===== src/rtl/wb_port_arbiter.sv =====
`timescale 1ns/1ps
// Register-file write-port arbiter: writeback always wins, LU results wait in a small FIFO,
// and a scoreboard tracks outstanding LU destinations. Define WBARB_BYPASS_EN for same-cycle LU bypass.
module wb_port_arbiter #(
    parameter int DPW          = 32,
    parameter int DEPTH        = 2,
    parameter int STARVE_LIMIT = 4
) (
    input  logic           clk,
    input  logic           reset,
    input  logic           regwriteW,
    input  logic [4:0]     RdW,
    input  logic [DPW-1:0] resultW,
    input  logic           lu_valid,
    input  logic [4:0]     lu_rd,
    input  logic [DPW-1:0] lu_data,
    output logic           lu_ready,
    input  logic           issue_valid,
    input  logic [4:0]     issue_rd,
    input  logic [4:0]     rs1D,
    input  logic [4:0]     rs2D,
    output logic           stallD,
    output logic           hold_req,
    output logic           rf_we,
    output logic [4:0]     rf_waddr,
    output logic [DPW-1:0] rf_wdata,
    output logic [31:0]    pending
);
    localparam int PTR_W = (DEPTH > 1) ? $clog2(DEPTH) : 1;
    localparam int CNT_W = $clog2(DEPTH + 1);
    localparam int STV_W = $clog2(STARVE_LIMIT + 1);

    logic [4:0]       rd_mem_q  [DEPTH];
    logic [DPW-1:0]   dat_mem_q [DEPTH];
    logic [PTR_W-1:0] head_q, head_d;
    logic [PTR_W-1:0] tail_q, tail_d;
    logic [CNT_W-1:0] count_q, count_d;
    logic [STV_W-1:0] starve_q, starve_d;
    logic             hold_q, hold_d;
    logic [31:0]      pending_q, pending_d;

    logic        pw, fifo_empty, accept, bypass, pop, push, lu_grant;
    logic [31:0] clr_vec, set_vec;

    function automatic logic [PTR_W-1:0] next_ptr(input logic [PTR_W-1:0] p);
        if (p == PTR_W'(DEPTH - 1)) return '0;
        return p + PTR_W'(1);
    endfunction

    assign pw         = regwriteW && (RdW != 5'd0);
    assign fifo_empty = (count_q == '0);
    // lu_ready looks only at the registered count so it never depends on this cycle's grant
    assign lu_ready   = (count_q < CNT_W'(DEPTH));
    assign accept     = lu_valid && lu_ready;
`ifdef WBARB_BYPASS_EN
    assign bypass     = accept && fifo_empty && !pw;
`else
    assign bypass     = 1'b0;
`endif
    assign pop        = !pw && !fifo_empty;
    // x0 results are swallowed at accept and never occupy a FIFO slot
    assign push       = accept && (lu_rd != 5'd0) && !bypass;

    always_comb begin
        rf_we    = 1'b0;
        rf_waddr = 5'd0;
        rf_wdata = '0;
        lu_grant = 1'b0;
        if (pw) begin
            rf_we    = 1'b1;
            rf_waddr = RdW;
            rf_wdata = resultW;
        end else if (pop) begin
            rf_we    = 1'b1;
            rf_waddr = rd_mem_q[head_q];
            rf_wdata = dat_mem_q[head_q];
            lu_grant = 1'b1;
        end else if (bypass && (lu_rd != 5'd0)) begin
            rf_we    = 1'b1;
            rf_waddr = lu_rd;
            rf_wdata = lu_data;
            lu_grant = 1'b1;
        end
    end

    assign clr_vec   = lu_grant ? (32'd1 << rf_waddr) : 32'd0;
    assign set_vec   = (issue_valid && (issue_rd != 5'd0)) ? (32'd1 << issue_rd) : 32'd0;
    // a new issue to the register being retired this cycle must stay pending
    assign pending_d = (pending_q & ~clr_vec) | set_vec;

    assign pending  = pending_q;
    assign hold_req = hold_q;
    assign stallD   = pending_q[rs1D] | pending_q[rs2D] | (issue_valid & pending_q[issue_rd]);

    always_comb begin
        head_d  = pop  ? next_ptr(head_q) : head_q;
        tail_d  = push ? next_ptr(tail_q) : tail_q;
        count_d = count_q;
        case ({push, pop})
            2'b10:   count_d = count_q + CNT_W'(1);
            2'b01:   count_d = count_q - CNT_W'(1);
            default: count_d = count_q;
        endcase
    end

    // A non-empty FIFO that is not popped means the pipeline took the port this cycle
    always_comb begin
        starve_d = starve_q;
        if (pop || fifo_empty)
            starve_d = '0;
        else if (starve_q != STV_W'(STARVE_LIMIT))
            starve_d = starve_q + STV_W'(1);
        hold_d = pop ? 1'b0 : (hold_q | (starve_q == STV_W'(STARVE_LIMIT)));
    end

    always_ff @(posedge clk or posedge reset) begin
        if (reset) begin
            head_q    <= '0;
            tail_q    <= '0;
            count_q   <= '0;
            starve_q  <= '0;
            hold_q    <= 1'b0;
            pending_q <= '0;
        end else begin
            head_q    <= head_d;
            tail_q    <= tail_d;
            count_q   <= count_d;
            starve_q  <= starve_d;
            hold_q    <= hold_d;
            pending_q <= pending_d;
        end
    end

    always_ff @(posedge clk) begin
        if (push) begin
            rd_mem_q[tail_q]  <= lu_rd;
            dat_mem_q[tail_q] <= lu_data;
        end
    end

endmodule

===== config.mk =====
export PLATFORM = asap7
export DESIGN_NAME = wb_port_arbiter
export DESIGN_NICKNAME = d
export VERILOG_FILES = /design/src/rtl/wb_port_arbiter.sv
export SDC_FILE = /design/constraint.sdc
export NUM_CORES = 1
export LEC_CHECK = 0
export BUFFER_PORTS_ARGS = -buffer_cell BUFx4_ASAP7_75t_R
export CAP_MARGIN = 30
export CORE_MARGIN = 1.2
export CORE_UTILIZATION = 49
export CORNER = WC
export CTS_CLUSTER_SIZE = 20
export DETAILED_ROUTE_END_ITERATION = 16
export HOLD_SLACK_MARGIN = 2.0
export PLACE_DENSITY_LB_ADDON = 0.12
export SETUP_SLACK_MARGIN = 30.0
export SYNTH_ARGS = -nofsm -noshare
export SYNTH_HDL_FRONTEND = slang
export SYNTH_SLANG_ARGS = --single-unit
export TNS_END_PERCENT = 20

===== constraint.sdc =====
# times in ps, capacitances in fF
create_clock -name clk -period 1045 [get_ports clk]
set_input_delay 52.25 -clock clk [delete_from_list [all_inputs] [get_ports clk]]
set_output_delay 52.25 -clock clk [all_outputs]
set_load 5 [all_outputs]

## Yosys cells after proc, flatten, opt, wreduce, memory -nomap -nowiden

Memories as Yosys holds them, arrays and structs flattened.
Cells that the tools add are included.

- Magnitude comparators: 4
- Equality and inequality tests: 4
- Shift-type cells: 2
- Add/sub/neg operators: 5
- Bitwise gates (word level): 7
- Reduce and logical (&&, ||, !) cells: 14
- Multiplexer cells: 27

Operators with widths:

| cell | number |
|---|---|
| $mux 32 | 4 |
| $shl 1x5->32 const A | 2 |
| $and 32x32->32 | 1 |
| $not 32->32 | 1 |
| $or 32x32->32 | 1 |
| $lt 5x6->1 const B | 3 |
| $bmux 1 s5 | 3 |
| $mux 1 | 15 |
| $reduce_bool 5->1 | 3 |
| $mux 5 | 2 |
| $mux 3 | 2 |
| $logic_and 1x1->1 | 5 |
| $pmux 2 s2 | 1 |
| $reduce_bool 2->1 | 2 |
| $add 3x1->3 const B | 1 |
| $eq 3x3->1 const B | 1 |
| $ne 3x3->1 const B | 1 |
| $or 1x1->1 | 3 |
| $add 1x1->1 const B | 2 |
| $add 2x1->2 const B | 1 |
| $eq 2x1->1 const B | 1 |
| $eq 2x2->1 const B | 1 |
| $logic_not 1->1 | 2 |
| $logic_not 2->1 | 1 |
| 4 further kinds | 4 |

- Output and inout bits: 73
- RAM bits: 74
- Memories kept: 2
- Register bits: 40

Memory list:

| memory | words | bits a word | read ports | clocked after Yosys merged registers in | wr ports | RTL line | text |
|---|---|---|---|---|---|---|---|
| dat_mem_q | 2 | 32 | 1 | 0 | 1 | 34 | `logic [DPW-1:0] dat_mem_q [DEPTH];` |
| rd_mem_q | 2 | 5 | 1 | 0 | 1 | 33 | `logic [4:0] rd_mem_q [DEPTH];` |

## Depth between registers and ports, before layout

Gate-level depths: netlist (run 1).

- Depth in word-level cells: 11
- Gate-level depth with buffers: 8
- Gate-level depth less buffers: 7

## Least setup slack after synthesis (run 1)

Ideal clock, no wire load.

- Path type: register to output
- From: reg pending_q[28], in the netlist pending[28]
- To: out stallD
- Cell stages (with the launch flop): 7
- Slack: 545.2 ps
- Arrival time: 447.5 ps
- Path buffers: 0
- Path through: DFFASRHQNx1 -> INVx1 -> OA211x2 -> OA33x2 -> AO221x1 -> OA211x2 -> OR5x1

- Longest elaborated chain between the ends: 4

Ends and longest elaborated chain:

| element | RTL line | text |
|---|---|---|
| start: declaration | 40 | `logic [31:0] pending_q, pending_d;` |
| start signal: assignment | 130 | `pending_q <= pending_d;` |
| $bmux 1 s5 | 93 | `assign stallD = pending_q[rs1D] \| pending_q[rs2D] \| (issue_valid & pending_q[issue_rd]);` |
| $mux 1 (not written as such) | 93 |  |
| $or 1x1->1 / $and 1x1->1 (equally long branches) | 93 |  |
| $or 1x1->1 (*) | 93 |  |
| end: declaration | 22 | `output logic stallD,` |

Mark *: on every way between the ends. The rest lies on a longest branch, timed or not. The select of a mux whose other input is x is not followed.

## Worst setup path after layout (run 1)

- From: reg head_q
- To: out rf_waddr[2]

- Longest elaborated chain between the ends: 3

Ends and longest elaborated chain:

| element | RTL line | text |
|---|---|---|
| start: declaration | 35 | `logic [PTR_W-1:0] head_q, head_d;` |
| start signal: assignment | 118 | `head_q <= '0;` |
| start signal: assignment | 125 | `head_q <= head_d;` |
| $mem_v2 2x5 | - |  |
| $mux 5 | 73 | `end else if (pop) begin` |
| $mux 5 | 69 | `if (pw) begin` |
| end: declaration | 25 | `output logic [4:0] rf_waddr,` |

Every way passes these cells.

==> impl_metrics.toml, run 1 <==
[finish]
layout-drive-gt1-share_pct = 34.8
syn_to_final_growth_pct = 30.4
layout.nets = 1135
antennaDiodeCount = 0
fin_cells = 1156
layout_commonest_cell = "BUFx4"
most-common-layout-cells = "BUFx4 (167), AO21x1 (151), NAND2x1 (120)"
final_cell_area_um2 = 126

[floorplanning]
start_util_pct = 50.2
die_h_um = 16.5
boundaryPins = 167
die_area_um2 = 271
die_w_um = 16.5
fp-row-count = 51
fp.coreArea_um2 = 193

[sta]
drv_slew = 0
rsz0062_at_grt = "no"
setup_tns_ps = 0
tightest_slew_ps = 269
hold_viol = 0
setup_viol = 0
layout_worst_path_cycle_share_pct = 62.5
final.min_clock_period_ps = 653
skew_ps = 7.53
fmax_ghz = 1.53
relSlewSlack_pct = 15.8
fin_ws_ps = 392

[placed_design]
dpl.hpwl_um = 1720
place_area_um2 = 115
gp_congestion = 0.579
placedCellCount = 1046
numPortBuffers = 166
post-place-ws_ps = 491

[route]
m4_length_um = 240
drtIter0Drc = 157
vias_per_cell = 6.96
via_count = 8040
wl_um = 2350
drtPass1Iterations = 4
drc = 0
drt-m2-wl_um = 871
avgRoutedWirePerCell_um = 2.04
ant_nets = 0
wl_m3_um = 1150

[power]
power_density_nw_per_um2 = 5560
cell_internal_pwr_mw = 0.428
netSwitchingPower_mw = 0.272
combPwrFrac_pct = 49.0
leakage_nw = 1370
netSwitchingFraction_pct = 38.8
power_frac_seq_pct = 33.7
ir_drop_uv = 1480
clkPwrFrac_pct = 17.3

[cts]
cts.repair.resized = 0
insertion_delay_ps = 122
postCtsSetupBuffers = 0
cts_inserted_buffers = 17
cts_tree = "built"
cts_buffer_depth = 2
cts_hold_buf = 73
clkTransAtPathRegs_ps = 22
cts-root-buf = "BUFx4"
htreeDepth = 4
cts_sinks = 114

[setup_path]
worst-setup-path-type = "register to output pin"
end_kind = "output pin"
crit_required_ps = 993
crit_fanout = 38
cp.arrival_ps = 601
crit_path_start_kind = "register"

[logic_synthesis]
synth_area_leaders = "DFFHQNx1 (22%), DFFASRHQNx1 (16%), AO21x1 (14%)"
ys.flop_type = "DFFHQNx1"
async_flop_share_pct = 35.1
synth_cell_types = 33
yosysSeqAreaShare_pct = 38.0
ys_warn_count = 1
synth_seq_cells = 114
synth_area_um2 = 96.7
netlist.area_leader.share_pct = 22.3
synthesis.instances = 785
synth.avg_cell_area_um2 = 0.123
synth_largest_area_cell = "DFFHQNx1"

[global_route]
grt_max_degree = 75
grt_pass1_vias = 7534
grt_use_total_pct = 10.6
globalRouteOverflowTotal = 0
grt_pass1_wl_um = 3670

[run_status]
status = "completed"

[flow_run]
cap_violations = 0

[hold_path]
worst_hold_path_type = "primary input to async pin"
==> sequential cells by signal (all words and copies together), names as in the netlist <==
register,count
rd_mem_q,10
pending,32
dat_mem_q,64
hold_req,1
starve_q,3
tail_q,1
head_q,1
count_q,2
==> power by group through the flow <==
| stage | Combinational [mW] | Sequential, mW | Clock (mW) |
|---|---|---|---|
| 3_5_place_dp | 0.339 | 0.239 | 0 |
| 3_3_place_gp | 0.338 | 0.239 | 0 |
| 6_report | 0.343 | 0.236 | 0.121 |
| 5_1_grt | 0.360 | 0.240 | 0.126 |
| 2_1_floorplan | 0.268 | 0.233 | 0 |
| 4_1_cts | 0.344 | 0.236 | 0.122 |
==> routing by layer <==
layer / global-route usage, % / vias to the layer above / share of wire, %
M3: 22.1 / 526 / 49
M1: - / 3167 / -
M2: 22.7 / 4250 / 37
M7: 0 / - / 0
M4: 3.65 / 97 / 10
M5: 2.97 / 0 / 3.7
M6: 0 / 0 / 0
==> cell families after synthesis <==
family / count (synthesis) / share of synthesized area (%)
compound gates: 244 / 25.3
flops: 114 / 38.0
xor+xnor: 5 / 0.829
buf+inv: 104 / 6.42
other cells: 1 / 0.0452
simple gates: 317 / 29.4
==> cells in the mapped netlist, types with 3 or more instances <==
cell type	n
OR5x1	3
OAI21x1	26
AO21x1	151
AO32x1	4
AOI211x1	3
AO221x1	3
OR2x2	4
AND3x1	23
NOR2x1	85
AND4x1	37
AOI21x1	4
XNOR2x2	3
OR3x1	10
OR4x1	7
OAI22x1	4
BUFx2	48
DFFASRHQNx1	40
OA21x2	15
INVx1	52
NAND2x1	120
OA211x2	29
DFFHQNx1	74
AND2x2	27
==> layout make-up <==
class                   instances  area, um^2
fillers                      1080        66.5
multi-input cells             566        53.7
flip-flops and latches        114        36.7
repair buffers                249        23.1
clock buffers                  20        4.32
well taps                     102        2.97
inverters                      53        2.38
tie cells                      40        1.75
clock inverters                12        1.17
==> stage by stage <==
step,utilization (%),power (mW),hold WS [ps]
after floorplan,-,0.501,65.0
after global placement,59.7,0.577,82.8
after detailed placement,59.7,0.578,86.6
after CTS,65.3,0.703,2.06
after global routing,65.5,0.726,5.93
final,65.5,0.701,7.07
==> critical path, stage by stage (launching register included) <==
cell         delay, ps
DFFASRHQNx1         98
BUFx3              120
AND2x2              58
AOI21x1             19
AOI22x1             71
INVx1               47
BUFx4               61
==> worst paths after layout <==
path | slack, ps | depth (start not counted) | endpoint | startpoint
min reg2reg | 88 | 1 | pending[24] | pending[24]
max in group asynchronous | 969 | 2 | head_q | reset
min | 7 | 2 | starve_q[2] | reset
min in group clk | 15 | 4 | pending[11] | issue_rd[4]
max reg2reg | 482 | 5 | dat_mem_q[0][6] | count_q[1]
max | 392 | 6 | rf_waddr[2] | head_q
Note: power is estimated with default switching activity, not from simulation.
==> run 2, diff against run 1 <==
Clock period 1045 ps to 610 ps, I/O delays scaled along.
==> run 2 against run 1 <==
Net effect:
- sequential share of layout area shrank 0.73 points
- clock power grew 51%
- design area grew 2.6%
- wire length grew 2.5%
- non-clock buffer count grew 47
- clock skew grew 1.3 ps
- clock-buffer cell count grew 3
- sequential power grew 70%
- first-iteration DRC count grew 8.9%
- die area is the same
- largest cell class unchanged
==> impl_metrics.toml, run 2 (synthesis gave the netlist of run 1 again) <==
[cts]
cts_buffer_depth = 2
clkTransAtPathRegs_ps = 21
cts_tree = "built"
htreeDepth = 4
cts-root-buf = "BUFx4"
cts_inserted_buffers = 17
cts_sinks = 114
insertion_delay_ps = 122

[sta]
setup_tns_ps = 0
fmax_ghz = 1.67
layout_worst_path_cycle_share_pct = 97.9
drv_slew = 0
relSlewSlack_pct = 34.6
hold_viol = 0
rsz0062_at_grt = "yes"
final.min_clock_period_ps = 597
skew_ps = 8.81
tightest_slew_ps = 209
setup_viol = 0

[route]
ant_nets = 0
m4_length_um = 257
drtIter0Drc = 171
avgRoutedWirePerCell_um = 2.00
drt-m2-wl_um = 864
wl_um = 2410
via_count = 8178
drc = 0
vias_per_cell = 6.80
drtPass1Iterations = 4
wl_m3_um = 1180

[finish]
utilization_pct = 67.2
layout-drive-gt1-share_pct = 37.6
most-common-layout-cells = "BUFx4 (166), AO21x1 (151), NAND2x1 (120), BUFx2 (120), NOR2x1 (85)"
layout.nets = 1182
syn_to_final_growth_pct = 33.7
final_cell_area_um2 = 129
layout_commonest_cell = "BUFx4"
antennaDiodeCount = 0
num-fill-cells = 1078
fin_cells = 1203
top_register = "dat_mem_q"
largest_register_ffs = 64

[global_route]
grt_use_total_pct = 10.9
grt_pass1_vias = 7795
grt_max_degree = 39
globalRouteOverflowTotal = 0
grt_pass1_wl_um = 3770

[setup_path]
crit_required_ps = 580
slowest_delay_ps = 118
cp_slowest_cell = "DFFASRHQNx1"
path_delay_family = "simple AND/OR/NAND/NOR gates"
path_cells = "INVx1 -> AND2x2 -> OR4x1 -> AO32x1 -> OA211x2 -> OR5x1 -> BUFx6f"
critPathBufInv = 2
crit_path_start_kind = "register"
crit_fanout = 4
end_kind = "output pin"
worst-setup-path-type = "register to output pin"
cp.arrival_ps = 567

[placed_design]
place_area_um2 = 116
gp_congestion = 0.561
dpl.hpwl_um = 1780
placedCellCount = 1051
numPortBuffers = 166

[power]
total_power_mw = 1.19
ir_drop_uv = 3090
power_density_nw_per_um2 = 9220
leakage_nw = 1420

[floorplanning]
boundaryPins = 167
die_area_um2 = 271
die_h_um = 16.5
fp-row-count = 51
fp.coreArea_um2 = 193
start_util_pct = 50.2
die_w_um = 16.5

[flow_run]
cap_violations = 0

[hold_path]
worst_hold_path_type = "primary input to register"

[run_status]
status = "completed"
-- run 2: cell count changes in the layout (fill, tap and decap cells not counted), sizes merged --
cell / previous run / this run
BUF: 269 / 319
INV: 65 / 62
-- run 2: final timing paths --
path	slack [ps]	to	cells after the start	start
worst min register to register	85	pending[24]	1	pending[24]
worst min-delay path	9	dat_mem_q[1][28]	4	lu_data[28]
worst max register to register	107	pending[1]	9	head_q
worst max-delay path	13	stallD	7	pending[15]
min in group asynchronous	33	starve_q[0]	5	reset
max in group asynchronous	519	pending[3]	5	reset
-- run 2: routing by layer --
layer / global-route usage (%) / part of all wire (%) / vias up
M5: 3.31 / 4.4 / 0
M6: 0 / 0 / 0
M2: 23.0 / 36 / 4319
M7: 0 / 0 / -
M3: 22.9 / 49 / 495
M1: - / - / 3261
M4: 3.68 / 11 / 103
-- run 2: stage by stage --
stage / worst slack [ps] / hold WS, ps
finish: 12.5 / 9.29
global route: -1.89 / 2.03
CTS: 11.9 / 4.12
detailed placement: 97.2 / 79.8
global placement: 99.4 / 79.9
floorplan: 122 / 43.2
-- run 2: final cells by class --
type,instances,area (um^2),share of cell area (%)
clock buffer,23,4.11,3.18
clock inverter,9,0.656,0.507
inverter,53,2.39,1.85
multi-input combinational,566,53.8,41.5
sequential,114,36.7,28.4
tap,102,2.97,2.30
tie,40,1.75,1.35
timing repair buffer,296,27.0,20.9
-- run 2: worst register-to-register path, delay by kind of cell, from the launching register on --
family / cells / stage delay [ps]
simple gates: 3 / 146
buf+inv: 3 / 141
flops: 1 / 111
compound gates: 3 / 73
-- run 2: what timing repair did --
action	CTS	global route
setup endpoints to repair	18	19
pin swaps	1	0
hold buffers	84	24
setup buffers	8	4
resized for setup	4	4
endpoints found under the hold margin	101	44
-- run 2: power by group --
group | total, mW | leakage [nW] | internal (mW) | switching [mW]
combinational | 0.608 | 998 | 0.295 | 0.312
clock | 0.183 | 91.8 | 0.111 | 0.0724
sequential | 0.402 | 331 | 0.323 | 0.0784
total | 1.19 | 1420 | 0.729 | 0.462
==> run 3, diff against run 2 <==
Settings changed: ABC_AREA set to 1.
==> run 3 against run 2 <==
Net effect:
- global-route usage is 0.23 points lower
- clock-buffer cell count is 3 higher
- wire length is 9.4% higher
- critical path depth is 1 lower
- design area is 4.7% higher
- utilization is 4.4 points lower
- sequential share of layout area is 1.3 points lower
- via count is 5.4% higher
- sequential power is 5% lower
- highest routed layer unchanged
==> impl_metrics.toml, run 3 <==
[sta]
setup_tns_ps = 0
final.min_clock_period_ps = 555
hold_viol = 0
skew_ps = 6.66
relSlewSlack_pct = 34.6
drv_slew = 0
rsz0062_at_grt = "no"
tightest_slew_ps = 209
fin_ws_ps = 54.6
fmax_ghz = 1.80
setup_viol = 0
layout_worst_path_cycle_share_pct = 91.1

[global_route]
grt_max_degree = 62
globalRouteOverflowTotal = 0
grt_use_total_pct = 10.6
grt_pass1_vias = 8045
grt_pass1_wl_um = 4140

[setup_path]
crit_fanout = 17
crit_required_ps = 580
cp.arrival_ps = 525
crit_path_start_kind = "register"
end_kind = "output pin"
worst-setup-path-type = "register to output pin"

[power]
clkPwrFrac_pct = 18.0
netSwitchingPower_mw = 0.483
leakage_nw = 1450
cell_internal_pwr_mw = 0.736
power_frac_seq_pct = 31.4
power_density_nw_per_um2 = 9010
combPwrFrac_pct = 50.6
ir_drop_uv = 2670
netSwitchingFraction_pct = 39.6

[floorplanning]
fp.coreArea_um2 = 216
die_h_um = 17.3
boundaryPins = 167
fp-row-count = 54
die_area_um2 = 298
start_util_pct = 50.2
die_w_um = 17.3

[route]
wl_m3_um = 1320
drtIter0Drc = 178
drc = 0
ant_nets = 0
drtPass1Iterations = 4
vias_per_cell = 7.08
avgRoutedWirePerCell_um = 2.17
drt-m2-wl_um = 976
wl_um = 2640
via_count = 8619
m4_length_um = 255

[finish]
num-fill-cells = 1202
fin_cells = 1217
most-common-layout-cells = "BUFx4 (167), INVx1 (96), BUFx2 (90)"
utilization_pct = 62.8
largest_register_ffs = 64
layout_commonest_cell = "BUFx4"
layout-drive-gt1-share_pct = 35.0
layout.nets = 1191
antennaDiodeCount = 0
top_register = "dat_mem_q"
syn_to_final_growth_pct = 25.1

[placed_design]
placedCellCount = 1101
dpl.hpwl_um = 1940
gp_congestion = 0.557
numPortBuffers = 166
post-place-ws_ps = 100

[cts]
htreeDepth = 4
cts_buffer_depth = 2
clkTransAtPathRegs_ps = 21
cts-root-buf = "BUFx4"
cts_tree = "built"
insertion_delay_ps = 121
cts_inserted_buffers = 17
cts_sinks = 114

[logic_synthesis]
ys_warn_count = 1
netlist.area_leader.share_pct = 19.9
synthesis.instances = 877
synth_area_leaders = "DFFHQNx1 (20%), DFFASRHQNx1 (14%), AO21x1 (7.2%)"
yosysMostFrequentCell = "INVx1"
synth_seq_cells = 114
synth_top_cells_by_count = "INVx1 (96), AO21x1 (89), BUFx2 (87)"
synth_area_um2 = 108
yosysSeqAreaShare_pct = 33.9
synth_largest_area_cell = "DFFHQNx1"
synth.avg_cell_area_um2 = 0.124
ys.flop_type = "DFFHQNx1"
async_flop_share_pct = 35.1
synth_cell_types = 33

[hold_path]
worst_hold_path_type = "primary input to register"

[run_status]
status = "completed"

[flow_run]
cap_violations = 0
-- run 3: stage by stage --
step                total power, mW  cell area (um^2)  hold slack [ps]
global route                   1.26               135             2.59
detailed placement            0.992               123             82.8
global placement              0.991               123             81.9
finish                         1.22               135             7.77
floorplan                     0.879               110             47.6
CTS                            1.22               135             4.75
-- run 3: path summary, 6_finish.rpt --
kind                       depth (start not counted)         from  slack (ps)        endpoint
hold reg to reg                                    1  pending[30]          82     pending[30]
setup / recovery                                   6   count_q[1]          55     rf_waddr[4]
hold / removal                                     4     lu_rd[4]           8  rd_mem_q[0][4]
max in group asynchronous                          5        reset         432      count_q[0]
min in group asynchronous                          4        reset          17      pending[3]
setup reg to reg                                   8       head_q         116     pending[21]
-- run 3: layer usage --
| layer | vias up | global-route usage, % | part of all wire, % |
|---|---|---|---|
| M6 | 0 | 0 | 0 |
| M1 | 3372 | - | - |
| M2 | 4625 | 23.6 | 37 |
| M3 | 534 | 22.2 | 50 |
| M5 | 0 | 2.78 | 3.1 |
| M7 | - | 0 | 0 |
| M4 | 88 | 3.11 | 9.7 |
-- run 3: cell type report --
class,instances,area (um^2),area share [%]
clock inverters,5,0.365,0.269
flip-flops and latches,114,36.7,27.1
multi-input cells,552,58.6,43.3
clock buffers,26,5.41,3.99
tie cells,40,1.75,1.29
repair buffers,266,24.6,18.1
inverters,106,4.84,3.57
well taps,108,3.15,2.33
-- run 3: cells by family (layout without fill, tap and decap cells) --
logic type             after synthesis  in the layout  share of synthesized area, %
AO/OA/AOI/OAI                      287            287                          28.7
other                                1             40                        0.0404
flip-flops                         114            114                          33.9
buffers and inverters              210            403                          11.9
AND/OR/NAND/NOR                    260            260                          24.7
XOR/XNOR                             5              5                         0.740
-- run 3: what timing repair did --
action	4_1_cts	5_1_grt
hold endpoints to repair	126	0
gates resized for setup	5	1
setup buffers	5	0
setup endpoints to repair	32	1
hold buffers	80	0
-- run 3: power by group through the flow --
stage	combinational (mW)	sequential, mW	clock, mW
2_1_floorplan	0.504	0.375	0
3_3_place_gp	0.601	0.390	0
3_5_place_dp	0.602	0.390	0
4_1_cts	0.618	0.383	0.221
5_1_grt	0.644	0.388	0.228
6_report	0.617	0.383	0.220
-- run 3: worst max-delay path, cell delays in order (launching register included) --
cell and delay, ps:
DFFASRHQNx1 109, AND2x2 56, INVx1 25, NAND2x2 29, OR2x4 93, NAND2x1 35, BUFx4 51
